--- config.mk ---
export PLATFORM = ihp-sg13g2
export DESIGN_NAME = dm_arbiter_flat
export DESIGN_NICKNAME = d
export VERILOG_FILES = /design/src/rtl/dm_arbiter_if.sv /design/src/rtl/dm_arbiter.sv /design/src/flat_wrapper.sv
export SDC_FILE = /design/constraint.sdc
export NUM_CORES = 1
export LEC_CHECK = 0
export BUFFER_PORTS_ARGS = -buffer_cell sg13g2_buf_2
export CORE_MARGIN = 20
export CORE_UTILIZATION = 40
export DETAILED_ROUTE_END_ITERATION = 6
export PLACE_DENSITY = 0.69
export SLEW_MARGIN = 20
export SYNTH_ARGS = -nofsm -noshare
export SYNTH_HDL_FRONTEND = slang
export SYNTH_SLANG_ARGS = --single-unit
--- constraint.sdc ---
create_clock -name Clk -period 3.21 [get_ports Clk]
set_clock_uncertainty 0.2 [all_clocks]
set_input_delay 0.321 -clock Clk [delete_from_list [all_inputs] [get_ports Clk]]
set_output_delay 0.321 -clock Clk [all_outputs]
set_load 0.005 [all_outputs]
--- src/rtl/dm_arbiter_if.sv ---
// dm_arbiter_if -- request/response bundle between the two requesters, the
// dm_arbiter and the single-port data memory.
//
// Signals:
//   Req0/1, We0/1, Adr0/1, Din0/1, Bop0/1 : requester commands into the arbiter
//   Gnt0/1                                : same-cycle grant back to the requester
//   Ack0/1, Dout0/1, Err0/1               : registered completion back to the requester
//   DmWrEn, DmAdr, DmDataIn, DmBop        : arbiter -> data memory
//   DmDataOut                             : data memory -> arbiter (combinational read)
//
// Modports:
//   slave  : the arbiter's view
//   master : the environment's view (requesters plus memory)
interface dm_arbiter_if;
    logic        Req0;
    logic        Req1;
    logic        We0;
    logic        We1;
    logic [31:0] Adr0;
    logic [31:0] Adr1;
    logic [31:0] Din0;
    logic [31:0] Din1;
    logic [1:0]  Bop0;
    logic [1:0]  Bop1;
    logic        Gnt0;
    logic        Gnt1;
    logic        Ack0;
    logic        Ack1;
    logic [31:0] Dout0;
    logic [31:0] Dout1;
    logic        Err0;
    logic        Err1;
    logic        DmWrEn;
    logic [31:0] DmAdr;
    logic [31:0] DmDataIn;
    logic [1:0]  DmBop;
    logic [31:0] DmDataOut;

    modport slave (
        input  Req0, Req1, We0, We1, Adr0, Adr1, Din0, Din1, Bop0, Bop1, DmDataOut,
        output Gnt0, Gnt1, Ack0, Ack1, Dout0, Dout1, Err0, Err1,
               DmWrEn, DmAdr, DmDataIn, DmBop
    );

    modport master (
        output Req0, Req1, We0, We1, Adr0, Adr1, Din0, Din1, Bop0, Bop1, DmDataOut,
        input  Gnt0, Gnt1, Ack0, Ack1, Dout0, Dout1, Err0, Err1,
               DmWrEn, DmAdr, DmDataIn, DmBop
    );
endinterface

--- src/rtl/dm_arbiter.sv ---
// dm_arbiter -- two-requester arbiter and sequencer in front of the single-port
// data memory. Requester 0 is the CPU load/store path, requester 1 the
// loader/debug port. One request is granted at a time (IDLE), its command is
// registered and driven to the memory for exactly one cycle (ACCESS), and the
// owner receives Ack (plus Dout for loads and Err) on the following cycle.
//
// Ports:
//   Clk : rising-edge clock
//   Rst : asynchronous reset, active-high
//   bus : dm_arbiter_if.slave (requester commands, grants, completions, DM bus)
//
// Parameters:
//   PRIO_FIXED : 0 = round-robin between requesters, 1 = requester 0 always wins
//   DM_WORDS   : number of memory words; byte addresses >= DM_WORDS*4 are rejected
//
// Optional feature macro: DMARB_ALIGN_CHECK_EN
//   When defined, a word access (Bop=00) with Adr[1:0] != 00 is rejected like an
//   out-of-range access (no write, Dout=0, Err=1). When undefined it passes through.
module dm_arbiter #(
    parameter int unsigned PRIO_FIXED = 0,
    parameter int unsigned DM_WORDS   = 1024
) (
    input logic         Clk,
    input logic         Rst,
    dm_arbiter_if.slave bus
);

    typedef enum logic {
        IDLE,
        ACCESS
    } state_e;

    localparam logic [32:0] ADR_LIMIT = 33'(DM_WORDS) * 33'd4;

    state_e      state_q, state_d;
    logic        last_q, last_d;      // index of the last granted requester
    logic        any_req;
    logic        win;                 // index of the requester that wins this cycle

    logic        sel_we;
    logic [31:0] sel_adr;
    logic [31:0] sel_din;
    logic [1:0]  sel_bop;
    logic        sel_err;

    logic        cmd_we_q;
    logic [31:0] cmd_adr_q;
    logic [31:0] cmd_din_q;
    logic [1:0]  cmd_bop_q;
    logic        cmd_own_q;
    logic        cmd_err_q;

    logic [1:0]  ack_q;
    logic [1:0]  err_q;
    logic [31:0] dout0_q;
    logic [31:0] dout1_q;
    logic [31:0] rdata;

    logic        gnt0;
    logic        gnt1;
    logic        dm_wren;

    // State register
    always_ff @(posedge Clk or posedge Rst) begin
        if (Rst) begin
            state_q <= IDLE;
            last_q  <= 1'b1;
        end else begin
            state_q <= state_d;
            last_q  <= last_d;
        end
    end

    // Next-state logic, including the arbitration decision
    always_comb begin
        state_d = state_q;
        last_d  = last_q;
        any_req = bus.Req0 | bus.Req1;
        if (bus.Req0 && bus.Req1) begin
            win = (PRIO_FIXED != 0) ? 1'b0 : ~last_q;
        end else begin
            win = bus.Req1;
        end
        case (state_q)
            IDLE: begin
                if (any_req) begin
                    state_d = ACCESS;
                    last_d  = win;
                end
            end
            ACCESS:  state_d = IDLE;
            default: state_d = IDLE;
        endcase
    end

    // Output logic: grants in IDLE, memory write strobe in ACCESS
    always_comb begin
        gnt0    = 1'b0;
        gnt1    = 1'b0;
        dm_wren = 1'b0;
        if (state_q == IDLE) begin
            gnt0 = any_req & ~win;
            gnt1 = any_req & win;
        end else begin
            dm_wren = cmd_we_q & ~cmd_err_q;
        end
    end

    // Winner's command fields and the address check on them
    always_comb begin
        sel_we  = win ? bus.We1  : bus.We0;
        sel_adr = win ? bus.Adr1 : bus.Adr0;
        sel_din = win ? bus.Din1 : bus.Din0;
        sel_bop = win ? bus.Bop1 : bus.Bop0;
        sel_err = ({1'b0, sel_adr} >= ADR_LIMIT);
`ifdef DMARB_ALIGN_CHECK_EN
        if ((sel_bop == 2'b00) && (sel_adr[1:0] != 2'b00)) begin
            sel_err = 1'b1;
        end
`endif
    end

    // Rejected loads return zero instead of whatever the memory presents
    assign rdata = cmd_err_q ? '0 : bus.DmDataOut;

    // Command register and completion registers
    always_ff @(posedge Clk or posedge Rst) begin
        if (Rst) begin
            cmd_we_q  <= 1'b0;
            cmd_adr_q <= '0;
            cmd_din_q <= '0;
            cmd_bop_q <= '0;
            cmd_own_q <= 1'b0;
            cmd_err_q <= 1'b0;
            ack_q     <= '0;
            err_q     <= '0;
            dout0_q   <= '0;
            dout1_q   <= '0;
        end else begin
            ack_q <= '0;
            err_q <= '0;
            if ((state_q == IDLE) && any_req) begin
                cmd_we_q  <= sel_we;
                cmd_adr_q <= sel_adr;
                cmd_din_q <= sel_din;
                cmd_bop_q <= sel_bop;
                cmd_own_q <= win;
                cmd_err_q <= sel_err;
            end
            if (state_q == ACCESS) begin
                ack_q[cmd_own_q] <= 1'b1;
                err_q[cmd_own_q] <= cmd_err_q;
                // Stores leave the owner's Dout untouched
                if (!cmd_we_q) begin
                    if (cmd_own_q) begin
                        dout1_q <= rdata;
                    end else begin
                        dout0_q <= rdata;
                    end
                end
            end
        end
    end

    assign bus.Gnt0     = gnt0;
    assign bus.Gnt1     = gnt1;
    assign bus.Ack0     = ack_q[0];
    assign bus.Ack1     = ack_q[1];
    assign bus.Err0     = err_q[0];
    assign bus.Err1     = err_q[1];
    assign bus.Dout0    = dout0_q;
    assign bus.Dout1    = dout1_q;
    assign bus.DmWrEn   = dm_wren;
    assign bus.DmAdr    = cmd_adr_q;
    assign bus.DmDataIn = cmd_din_q;
    assign bus.DmBop    = cmd_bop_q;

endmodule

--- src/flat_wrapper.sv ---
// flat-port wrapper written by rule: the top's interface ports become plain ports
module dm_arbiter_flat 
#(
    parameter int unsigned PRIO_FIXED = 0,
    parameter int unsigned DM_WORDS   = 1024
)
  (Clk, Rst, bus_Req0, bus_Req1, bus_We0, bus_We1, bus_Adr0, bus_Adr1, bus_Din0, bus_Din1, bus_Bop0, bus_Bop1, bus_DmDataOut, bus_Gnt0, bus_Gnt1, bus_Ack0, bus_Ack1, bus_Dout0, bus_Dout1, bus_Err0, bus_Err1, bus_DmWrEn, bus_DmAdr, bus_DmDataIn, bus_DmBop);
  dm_arbiter_if bus_i ();
  input logic Clk;
  input logic Rst;
  input wire logic [$bits(bus_i.Req0)-1:0] bus_Req0;
  input wire logic [$bits(bus_i.Req1)-1:0] bus_Req1;
  input wire logic [$bits(bus_i.We0)-1:0] bus_We0;
  input wire logic [$bits(bus_i.We1)-1:0] bus_We1;
  input wire logic [$bits(bus_i.Adr0)-1:0] bus_Adr0;
  input wire logic [$bits(bus_i.Adr1)-1:0] bus_Adr1;
  input wire logic [$bits(bus_i.Din0)-1:0] bus_Din0;
  input wire logic [$bits(bus_i.Din1)-1:0] bus_Din1;
  input wire logic [$bits(bus_i.Bop0)-1:0] bus_Bop0;
  input wire logic [$bits(bus_i.Bop1)-1:0] bus_Bop1;
  input wire logic [$bits(bus_i.DmDataOut)-1:0] bus_DmDataOut;
  output wire logic [$bits(bus_i.Gnt0)-1:0] bus_Gnt0;
  output wire logic [$bits(bus_i.Gnt1)-1:0] bus_Gnt1;
  output wire logic [$bits(bus_i.Ack0)-1:0] bus_Ack0;
  output wire logic [$bits(bus_i.Ack1)-1:0] bus_Ack1;
  output wire logic [$bits(bus_i.Dout0)-1:0] bus_Dout0;
  output wire logic [$bits(bus_i.Dout1)-1:0] bus_Dout1;
  output wire logic [$bits(bus_i.Err0)-1:0] bus_Err0;
  output wire logic [$bits(bus_i.Err1)-1:0] bus_Err1;
  output wire logic [$bits(bus_i.DmWrEn)-1:0] bus_DmWrEn;
  output wire logic [$bits(bus_i.DmAdr)-1:0] bus_DmAdr;
  output wire logic [$bits(bus_i.DmDataIn)-1:0] bus_DmDataIn;
  output wire logic [$bits(bus_i.DmBop)-1:0] bus_DmBop;
  assign bus_i.Req0 = bus_Req0;
  assign bus_i.Req1 = bus_Req1;
  assign bus_i.We0 = bus_We0;
  assign bus_i.We1 = bus_We1;
  assign bus_i.Adr0 = bus_Adr0;
  assign bus_i.Adr1 = bus_Adr1;
  assign bus_i.Din0 = bus_Din0;
  assign bus_i.Din1 = bus_Din1;
  assign bus_i.Bop0 = bus_Bop0;
  assign bus_i.Bop1 = bus_Bop1;
  assign bus_i.DmDataOut = bus_DmDataOut;
  assign bus_Gnt0 = bus_i.Gnt0;
  assign bus_Gnt1 = bus_i.Gnt1;
  assign bus_Ack0 = bus_i.Ack0;
  assign bus_Ack1 = bus_i.Ack1;
  assign bus_Dout0 = bus_i.Dout0;
  assign bus_Dout1 = bus_i.Dout1;
  assign bus_Err0 = bus_i.Err0;
  assign bus_Err1 = bus_i.Err1;
  assign bus_DmWrEn = bus_i.DmWrEn;
  assign bus_DmAdr = bus_i.DmAdr;
  assign bus_DmDataIn = bus_i.DmDataIn;
  assign bus_DmBop = bus_i.DmBop;
  dm_arbiter #(.PRIO_FIXED(PRIO_FIXED), .DM_WORDS(DM_WORDS)) u_core (.Clk(Clk), .Rst(Rst), .bus(bus_i));
endmodule
* Yosys cells after proc, flatten, opt, wreduce, memory -nomap -nowiden
Index checks and enable logic that the tools add are counted.
Storage, ports and cells: register bits after elaboration 139, input port bits 170, output and inout port bits 137, word-level logic and storage cells 47
Operators by class: $lt $le $gt $ge 3, multiplexer cells 15, bitwise gates (word level) 11, reductions and logical operators 6
Operators with widths (number):
- $mux 32 | 3
- $ge 32x13->1 const B | 1
- $mux 1 | 7
- $mux 2 | 3
- $not 1->1 | 6
- $reduce_and 3->1 | 2
- $and 1x1->1 | 3
- $logic_and 1x1->1 | 3
- $and 2x2->2 | 1
- $lt 1x2->1 const B | 1
- $pmux 1 s2 | 1
- $reduce_and 2->1 | 1
- $demux 1 s1 | 1
- $ge 1x1->1 const B | 1
- $or 1x1->1 | 1

* Longest topological paths before layout
Gate-level depths: netlist (run 1).
depth after elaboration 6, depth in mapped cells 9, depth with buffers taken out 5

* Worst setup path before layout (run 1)
OpenSTA, ideal clock, no wires.
path type input to output, from input bus_Req0, to output bus_Gnt0, data arrival time 0.744 ns, required time 2.689 ns, slack 1.945 ns, cell stages on the path 6, buffers on the path 3, cells stage by stage nand2b_2 nand2_2 buf_8 nor2b_2 buf_8 buf_8
On the way: cells in the longest elaborated chain, start to end 5, elaborated cells on any way between the ends 6, classes of those cells 2 x mux; 3 x bitwise; 1 x reduce/logical
RTL lines:
- start: declaration | RTL line flat_wrapper.sv:11 | input wire logic [$bits(bus_i.Req0)-1:0] bus_Req0;
- $logic_and 1x1->1 | RTL line dm_arbiter.sv:79 | if (bus.Req0 && bus.Req1) begin
- $mux 1 | RTL line dm_arbiter.sv:79
- $not 1->1 | RTL line dm_arbiter.sv:102 | gnt0 = any_req & ~win;
- $and 1x1->1 (*) | RTL line dm_arbiter.sv:102
- $mux 1 (*) | RTL line dm_arbiter.sv:101 | if (state_q == IDLE) begin
- end: declaration | RTL line flat_wrapper.sv:22 | output wire logic [$bits(bus_i.Gnt0)-1:0] bus_Gnt0;
Every way passes the cells marked *; elsewhere a longest branch is shown, timed or not.

* Final worst setup path (run 1)
from register u_core.state_q, to register u_core.cmd_din_q[15] (netlist: u_core.bus.DmDataIn[15])
On the way: cells in the longest elaborated chain, start to end 2
RTL lines:
- start: declaration | RTL line dm_arbiter.sv:35 | state_e state_q, state_d;
- start signal: assignment | RTL line dm_arbiter.sv:69 | state_q <= state_d;
- $not 1->1 (no line)
- $logic_and 1x1->1 | RTL line dm_arbiter.sv:142 | if ((state_q == IDLE) && any_req) begin
- end signal: assignment | RTL line dm_arbiter.sv:145 | cmd_din_q <= sel_din;
- end: declaration | RTL line dm_arbiter.sv:48 | logic [31:0] cmd_din_q;
No other way between the ends. A chain may end at the register's enable or synchronous reset.

==> results of run 1 <==
==> registers in the layout, summed over array words and instances, names as in the netlist, 2 cells and up <==
register / flops
u_core.ack_q: 2
u_core.bus.DmAdr: 32
u_core.bus.DmBop: 2
u_core.bus.DmDataIn: 32
u_core.bus.Dout0: 32
u_core.bus.Dout1: 32
u_core.err_q: 2
==> critical path, stage by stage (launching register included) <==
cell and delay, ns:
dfrbpq_1 0.23, inv_2 0.08, o21ai_1 0.17, nor2b_2 0.13
buf_1 0.21, buf_1 0.18, buf_1 0.19, a22oi_1 0.13
dlygate4sd3_1 0.42, o21ai_1 0.04
==> worst min-delay path by stage <==
stage	start	slack (ns)	depth (start not counted)	to
5_1_grt	bus_Adr0[30]	0.02	3	u_core.bus.DmAdr[30]$_DFFE_PP0P_
3_3_place_gp	u_core.bus.Dout0[21]$_DFFE_PP0P_	0.07	2	u_core.bus.Dout0[21]$_DFFE_PP0P_
3_5_place_dp	u_core.bus.Dout0[26]$_DFFE_PP0P_	0.08	2	u_core.bus.Dout0[26]$_DFFE_PP0P_
6_report	bus_We1	0.03	3	u_core.cmd_we_q$_DFFE_PP0P_
2_1_floorplan	u_core.cmd_own_q$_DFFE_PP0P_	0.05	1	u_core.err_q[0]$_DFF_PP0_
4_1_cts	bus_Adr0[31]	0.02	3	u_core.bus.DmAdr[31]$_DFFE_PP0P_
==> cell usage after synthesis, types with 3 or more instances <==
cell type / instances / area share, %
dfrbpq_1: 139 / 63
o21ai_1: 112 / 9.4
nand2_1: 99 / 6.6
inv_1: 50 / 2.5
a22oi_1: 48 / 4.8
mux2_1: 38 / 6.4
buf_2: 25 / 2.1
nor4_1: 7 / 0.70
buf_8: 5 / 1.1
buf_1: 4 / 0.27
buf_4: 4 / 0.54
a21oi_1: 3 / 0.25
nor3_1: 3 / 0.25
==> layer usage <==
metal | track usage [%] | share of wire, % | vias to the layer above
Metal2 | 26.1 | 52 | 2780
Metal3 | 16.1 | 44 | 177
Metal4 | 0.316 | 3.8 | 0
Metal5 | 0 | 0 | -
Metal1 | - | - | 3050
==> cell type report <==
cell class	instances	area [um^2]	area share (%)
timing repair buffer	500	5310	30.8
multi-input combinational	328	3280	19.0
inverter	52	287	1.66
sequential	139	6810	39.5
clock inverter	11	59.9	0.347
clock buffer	49	1500	8.72
==> power by group through the flow <==
| stage | clock, mW | combinational, mW | sequential (mW) |
|---|---|---|---|
| after floorplan | 0 | 0.279 | 2.71 |
| after global placement | 0 | 0.577 | 2.71 |
| after detailed placement | 0 | 0.585 | 2.71 |
| after CTS | 2.15 | 0.716 | 2.69 |
| after global routing | 2.24 | 0.791 | 2.71 |
| final | 2.12 | 0.728 | 2.69 |
==> stage by stage <==
step	cell area, um^2	hold WS [ns]	utilization (%)	setup slack [ns]
2_1_floorplan	10900	0.0528	-	0.109
3_3_place_gp	13700	0.0700	52.4	1.47
3_5_place_dp	13700	0.0751	52.4	1.41
4_1_cts	17200	0.0227	66.2	1.19
5_1_grt	17200	0.0189	66.2	0.975
6_report	17200	0.0277	66.2	1.09
==> logic make-up after synthesis <==
group,Yosys count
flip-flops,139
buffers and inverters,91
multiplexers,38
AO/OA/AOI/OAI,166
AND/OR/NAND/NOR,124
==> impl_metrics.py, run 1 <==
metrics = {
    "timing": {
        "setup_viol": 0,
        "timing.fmax_ghz": 0.472,
        "rsz0062_at_grt": "false",
        "fin_crit_ns": 2.12,
        "drv_slew": 0,
        "min_period_over_period_pct": 65.9,
        "setup_tns_ns": 0,
        "worstMarginPinSlew_ns": 0.420,
        "hold_violations": 0,
        "max-slew-margin-rel_pct": 83.2,
        "drv_fanout": 1,
    },
    "drt": {
        "wl_metal4_mm": 1.24,
        "metal3_length_mm": 14.4,
        "drtAntennaViolNets": 0,
        "vias": 6007,
        "drt_wl_total_mm": 32.8,
        "first_pass_iters": 5,
        "drcViolationCount": 0,
        "wl_metal2_mm": 17.2,
        "post_drt_via_cell_ratio": 5.57,
        "wl_per_cell_um": 30.4,
        "drt-initial-drc-count": 319,
    },
    "layout": {
        "synthToLayoutAreaGrowth_pct": 58.9,
        "diodes": 0,
        "fillCellCount": 1181,
        "fin_nets": 1240,
        "mostFrequentLayoutCell": "buf_2",
        "final_cell_mix": "buf_2 (306), dfrbpq_1 (139), dlygate4sd3_1 (124)",
        "instances_no_fill": 1079,
        "layout-drive-gt1-share_pct": 33.5,
    },
    "grt": {
        "grt_overflow": 0,
        "grt_pass1_vias": 6423,
        "grt_util_all_layers_pct": 10.3,
        "grt_antenna_before_repair": 0,
        "grt_max_degree": 17,
        "grt_pass1_wl_mm": 48.4,
    },
    "clock_network": {
        "clk_pin_slew_ns": 0.03,
        "htreeDepth": 5,
        "cts_tree": "done",
        "clk_latency_ns": 0.37,
        "cts_buffer_depth": 3,
        "holdBufCountCts": 124,
        "cts_buffers": 49,
        "postCtsResizedCells": 0,
        "cts_setup_buffers": 0,
        "clock_sinks": 139,
        "cts_root_buf": "buf_8",
    },
    "pwr": {
        "power_frac_comb_pct": 13.1,
        "leakagePower_nw": 723,
        "switchingPower_mw": 1.04,
        "power_density_nw_per_um2": 322,
        "ir_drop_uv": 8500,
        "internal_power_mw": 4.51,
        "totalPowerFinal_mw": 5.55,
        "pwr-share-seq_pct": 48.6,
        "switching_share_pct": 18.7,
        "clockPowerShare_pct": 38.3,
    },
    "critical_path": {
        "cp-start-kind": "register",
        "reg2reg_from": "u_core.state_q$_DFF_PP0_",
        "critPathCaptureType": "register",
        "reg2reg_slack_ns": 1.09,
        "r2r_end": "u_core.bus.DmDataIn[15]$_DFFE_PP0P_",
        "arrival_ns": 2.15,
        "r2r_cells": 9,
        "critPathCapture": "u_core.bus.DmDataIn[15]$_DFFE_PP0P_",
        "worstSetupPathType": "reg -> reg",
        "setup.worst_path.start": "u_core.state_q$_DFF_PP0_",
        "cp_max_fo": 8,
        "critical_path_required_ns": 3.25,
    },
    "synthesis": {
        "syn_nets": 728,
        "ys_ff_latch": 139,
        "synth_xor_area_share_pct": 0,
        "synth_compound_area_share_pct": 14.8,
        "muxShareOfSynthArea_pct": 6.35,
        "synth_comb_area_leader": "compound AO/OA/AOI/OAI gates",
        "synth_area_um2": 10900,
        "ys.flop_type": "dfrbpq_1",
        "synth.distinct_cells": 28,
        "synth-seq-area-share_pct": 62.8,
        "ys_warn_count": 1,
        "syn_inst": 558,
        "avgSynthCellArea_um2": 19.4,
        "synth-simple-area-share_pct": 9.06,
    },
    "placed_design": {
        "dp.cells": 895,
        "io_buffer_count": 306,
        "dpl.hpwl_mm": 23.5,
        "routabilityCongestion": 0.617,
    },
    "flow_run": {
        "max-cap-violations": 0,
    },
    "min_path": {
        "hold_path.class": "in -> reg",
    },
    "die": {
        "die_area_um2": 41900,
        "tap_cells": 0,
        "die_h_um": 205,
        "ios": 307,
        "std_cell_rows": 42,
        "coreArea_um2": 26100,
        "die_w_um": 205,
        "start_util_pct": 41.6,
    },
    "outcome": {
        "status": "finished with violations",
        "violations": "fanout limit",
    },
}
(Power assumes the default switching activity.)
==> inputs of run 2 (changes only) <==
PLACE_DENSITY = 0.66   (was 0.69)
clock period = 2.2 ns   (was 3.21 ns; I/O delays follow)
==> impl_metrics.py, run 2 (synthesized netlist as in run 1, its figures left out) <==
metrics = {
    "outcome": {
        "status": "finished with violations",
        "violations": "fanout limit",
    },
    "layout": {
        "layout-drive-gt1-share_pct": 32.8,
        "mostFrequentLayoutCell": "buf_2",
        "diodes": 0,
        "utilization_pct": 69.1,
        "fin_nets": 1287,
        "synthToLayoutAreaGrowth_pct": 65.9,
        "final_cell_mix": "buf_2 (311), dlygate4sd3_1 (167), dfrbpq_1 (139)",
        "fillCellCount": 1106,
    },
    "critical_path": {
        "r2r_end": "u_core.bus.DmDataIn[15]$_DFFE_PP0P_",
        "reg2reg_slack_ns": 0.14,
        "cp_max_fo": 8,
        "critPathMaxStageDelay_ns": 0.41,
        "reg2reg_from": "u_core.state_q$_DFF_PP0_",
        "arrival_ns": 2.14,
        "r2r_cells": 8,
        "critPathCaptureType": "register",
        "path_cells": "dlygate4sd3_1 > buf_2 > o21ai_1 > nor2b_2 > buf_1 > buf_1 > a22oi_1 > dlygate4sd3_1 > o21ai_1",
        "setup.worst_path.start": "bus_Req1",
        "worstSetupPathType": "in -> reg",
        "critical_path_required_ns": 2.24,
        "cp-start-kind": "input port",
        "cpMaxStageDelayCell": "dlygate4sd3_1",
    },
    "drt": {
        "drt_wl_total_mm": 35.1,
        "drcViolationCount": 0,
        "wl_per_cell_um": 31.2,
        "first_pass_iters": 4,
        "drtAntennaViolNets": 0,
        "vias": 6378,
        "post_drt_via_cell_ratio": 5.66,
        "drt-initial-drc-count": 355,
    },
    "clock_network": {
        "cts_buffer_depth": 3,
        "clk_pin_slew_ns": 0.03,
        "cts_tree": "done",
        "htreeDepth": 5,
        "cts_root_buf": "buf_8",
        "postCtsResizedCells": 0,
        "clk_latency_ns": 0.37,
        "cts_buffers": 49,
        "clock_sinks": 139,
        "cts_setup_buffers": 0,
    },
    "placed_design": {
        "routabilityCongestion": 0.643,
        "io_buffer_count": 306,
        "dpl.hpwl_mm": 23.8,
    },
    "timing": {
        "drv_slew": 0,
        "min_period_over_period_pct": 95.8,
        "max-slew-margin-rel_pct": 86.5,
        "hold_violations": 0,
        "setup_tns_ns": 0,
        "setup_viol": 0,
        "rsz0062_at_grt": "false",
        "drv_fanout": 1,
        "worstMarginPinSlew_ns": 0.338,
        "timing.fmax_ghz": 0.475,
        "fin_crit_ns": 2.11,
    },
    "grt": {
        "grt_overflow": 0,
        "grt_pass1_vias": 6510,
        "grt_antenna_before_repair": 0,
        "grt_pass1_wl_mm": 50.9,
        "grt_max_degree": 17,
        "grt_util_all_layers_pct": 10.9,
    },
    "die": {
        "die_w_um": 205,
        "die_h_um": 205,
        "die_area_um2": 41900,
        "ios": 307,
        "std_cell_rows": 42,
        "tap_cells": 0,
        "start_util_pct": 41.6,
        "coreArea_um2": 26100,
    },
    "min_path": {
        "holdPathStages": 4,
        "hold_start": "bus_Adr0[12]",
        "hold_path.class": "in -> reg",
        "holdPathEnd": "u_core.cmd_err_q$_DFFE_PP0P_",
    },
    "pwr": {
        "leakagePower_nw": 698,
        "ir_drop_uv": 8880,
        "power_density_nw_per_um2": 455,
    },
    "flow_run": {
        "max-cap-violations": 0,
    },
}
-- run 2: changes by cell type in the layout (fill, tap and decap cells not counted) --
cell           change
buf_1              -3
buf_4              +2
dlygate4sd3_1     +43
inv_1              -1
inv_2              +1
buf_2              +5
-- run 2: critical path, delay by kind of cell --
kind	cells	cell delay [ns]
AO/OA/AOI/OAI	3	0.48
buffers and inverters	5	1.25
AND/OR/NAND/NOR	1	0.19
-- run 2: through the flow --
stage               cells  instance area (um^2)  setup slack (ns)  hold WS [ns]  total power, mW
finish               1126                 18000            0.0931        0.0399             8.20
global route         1126                 18000            0.0704        0.0395             8.45
CTS                  1126                 18000             0.257        0.0125             8.16
detailed placement    899                 13700             0.605        0.0750             4.82
global placement      899                 13700             0.647        0.0703             4.80
floorplan             558                 10900             0.360        0.0528             4.35
-- run 2: worst max-delay path by stage --
stage          cells past startpoint  slack, ns                                   to
5_1_grt                            8       0.07   u_core.bus.DmDataIn[9]$_DFFE_PP0P_
6_report                           9       0.09  u_core.bus.DmDataIn[15]$_DFFE_PP0P_
4_1_cts                            9       0.26  u_core.bus.DmDataIn[15]$_DFFE_PP0P_
3_5_place_dp                       7       0.60  u_core.bus.DmDataIn[15]$_DFFE_PP0P_
2_1_floorplan                      1       0.36            u_core.ack_q[0]$_DFF_PP0_
3_3_place_gp                       7       0.65  u_core.bus.DmDataIn[12]$_DFFE_PP0P_
-- run 2: what timing repair did --
item	4_1_cts	5_1_grt
endpoints found under the setup margin	0	0
hold buffers	167	0
hold endpoints to repair	133	0
-- run 2: final cells by class --
cell class	count	area [um^2]	area share, %
Clock buffer	49	1500	8.35
Timing Repair Buffer	547	6060	33.7
Sequential cell	139	6810	37.8
Inverter	52	288	1.60
Clock inverter	11	59.9	0.333
Multi-Input combinational cell	328	3280	18.2
-- run 2: report_power, final --
part | internal [mW] | switching (mW)
sequential | 3.82 | 0.120
clock | 2.17 | 0.924
combinational | 0.660 | 0.509
-- run 2: routing by layer --
metal	part of all wire [%]	vias to the layer above	routed length, um	GRT usage [%]
Metal2	52	2990	18200	28.0
Metal5	0.057	-	20	0
Metal1	-	3153	-	-
Metal4	5.0	4	1760	0.463
Metal3	43	231	15100	16.4
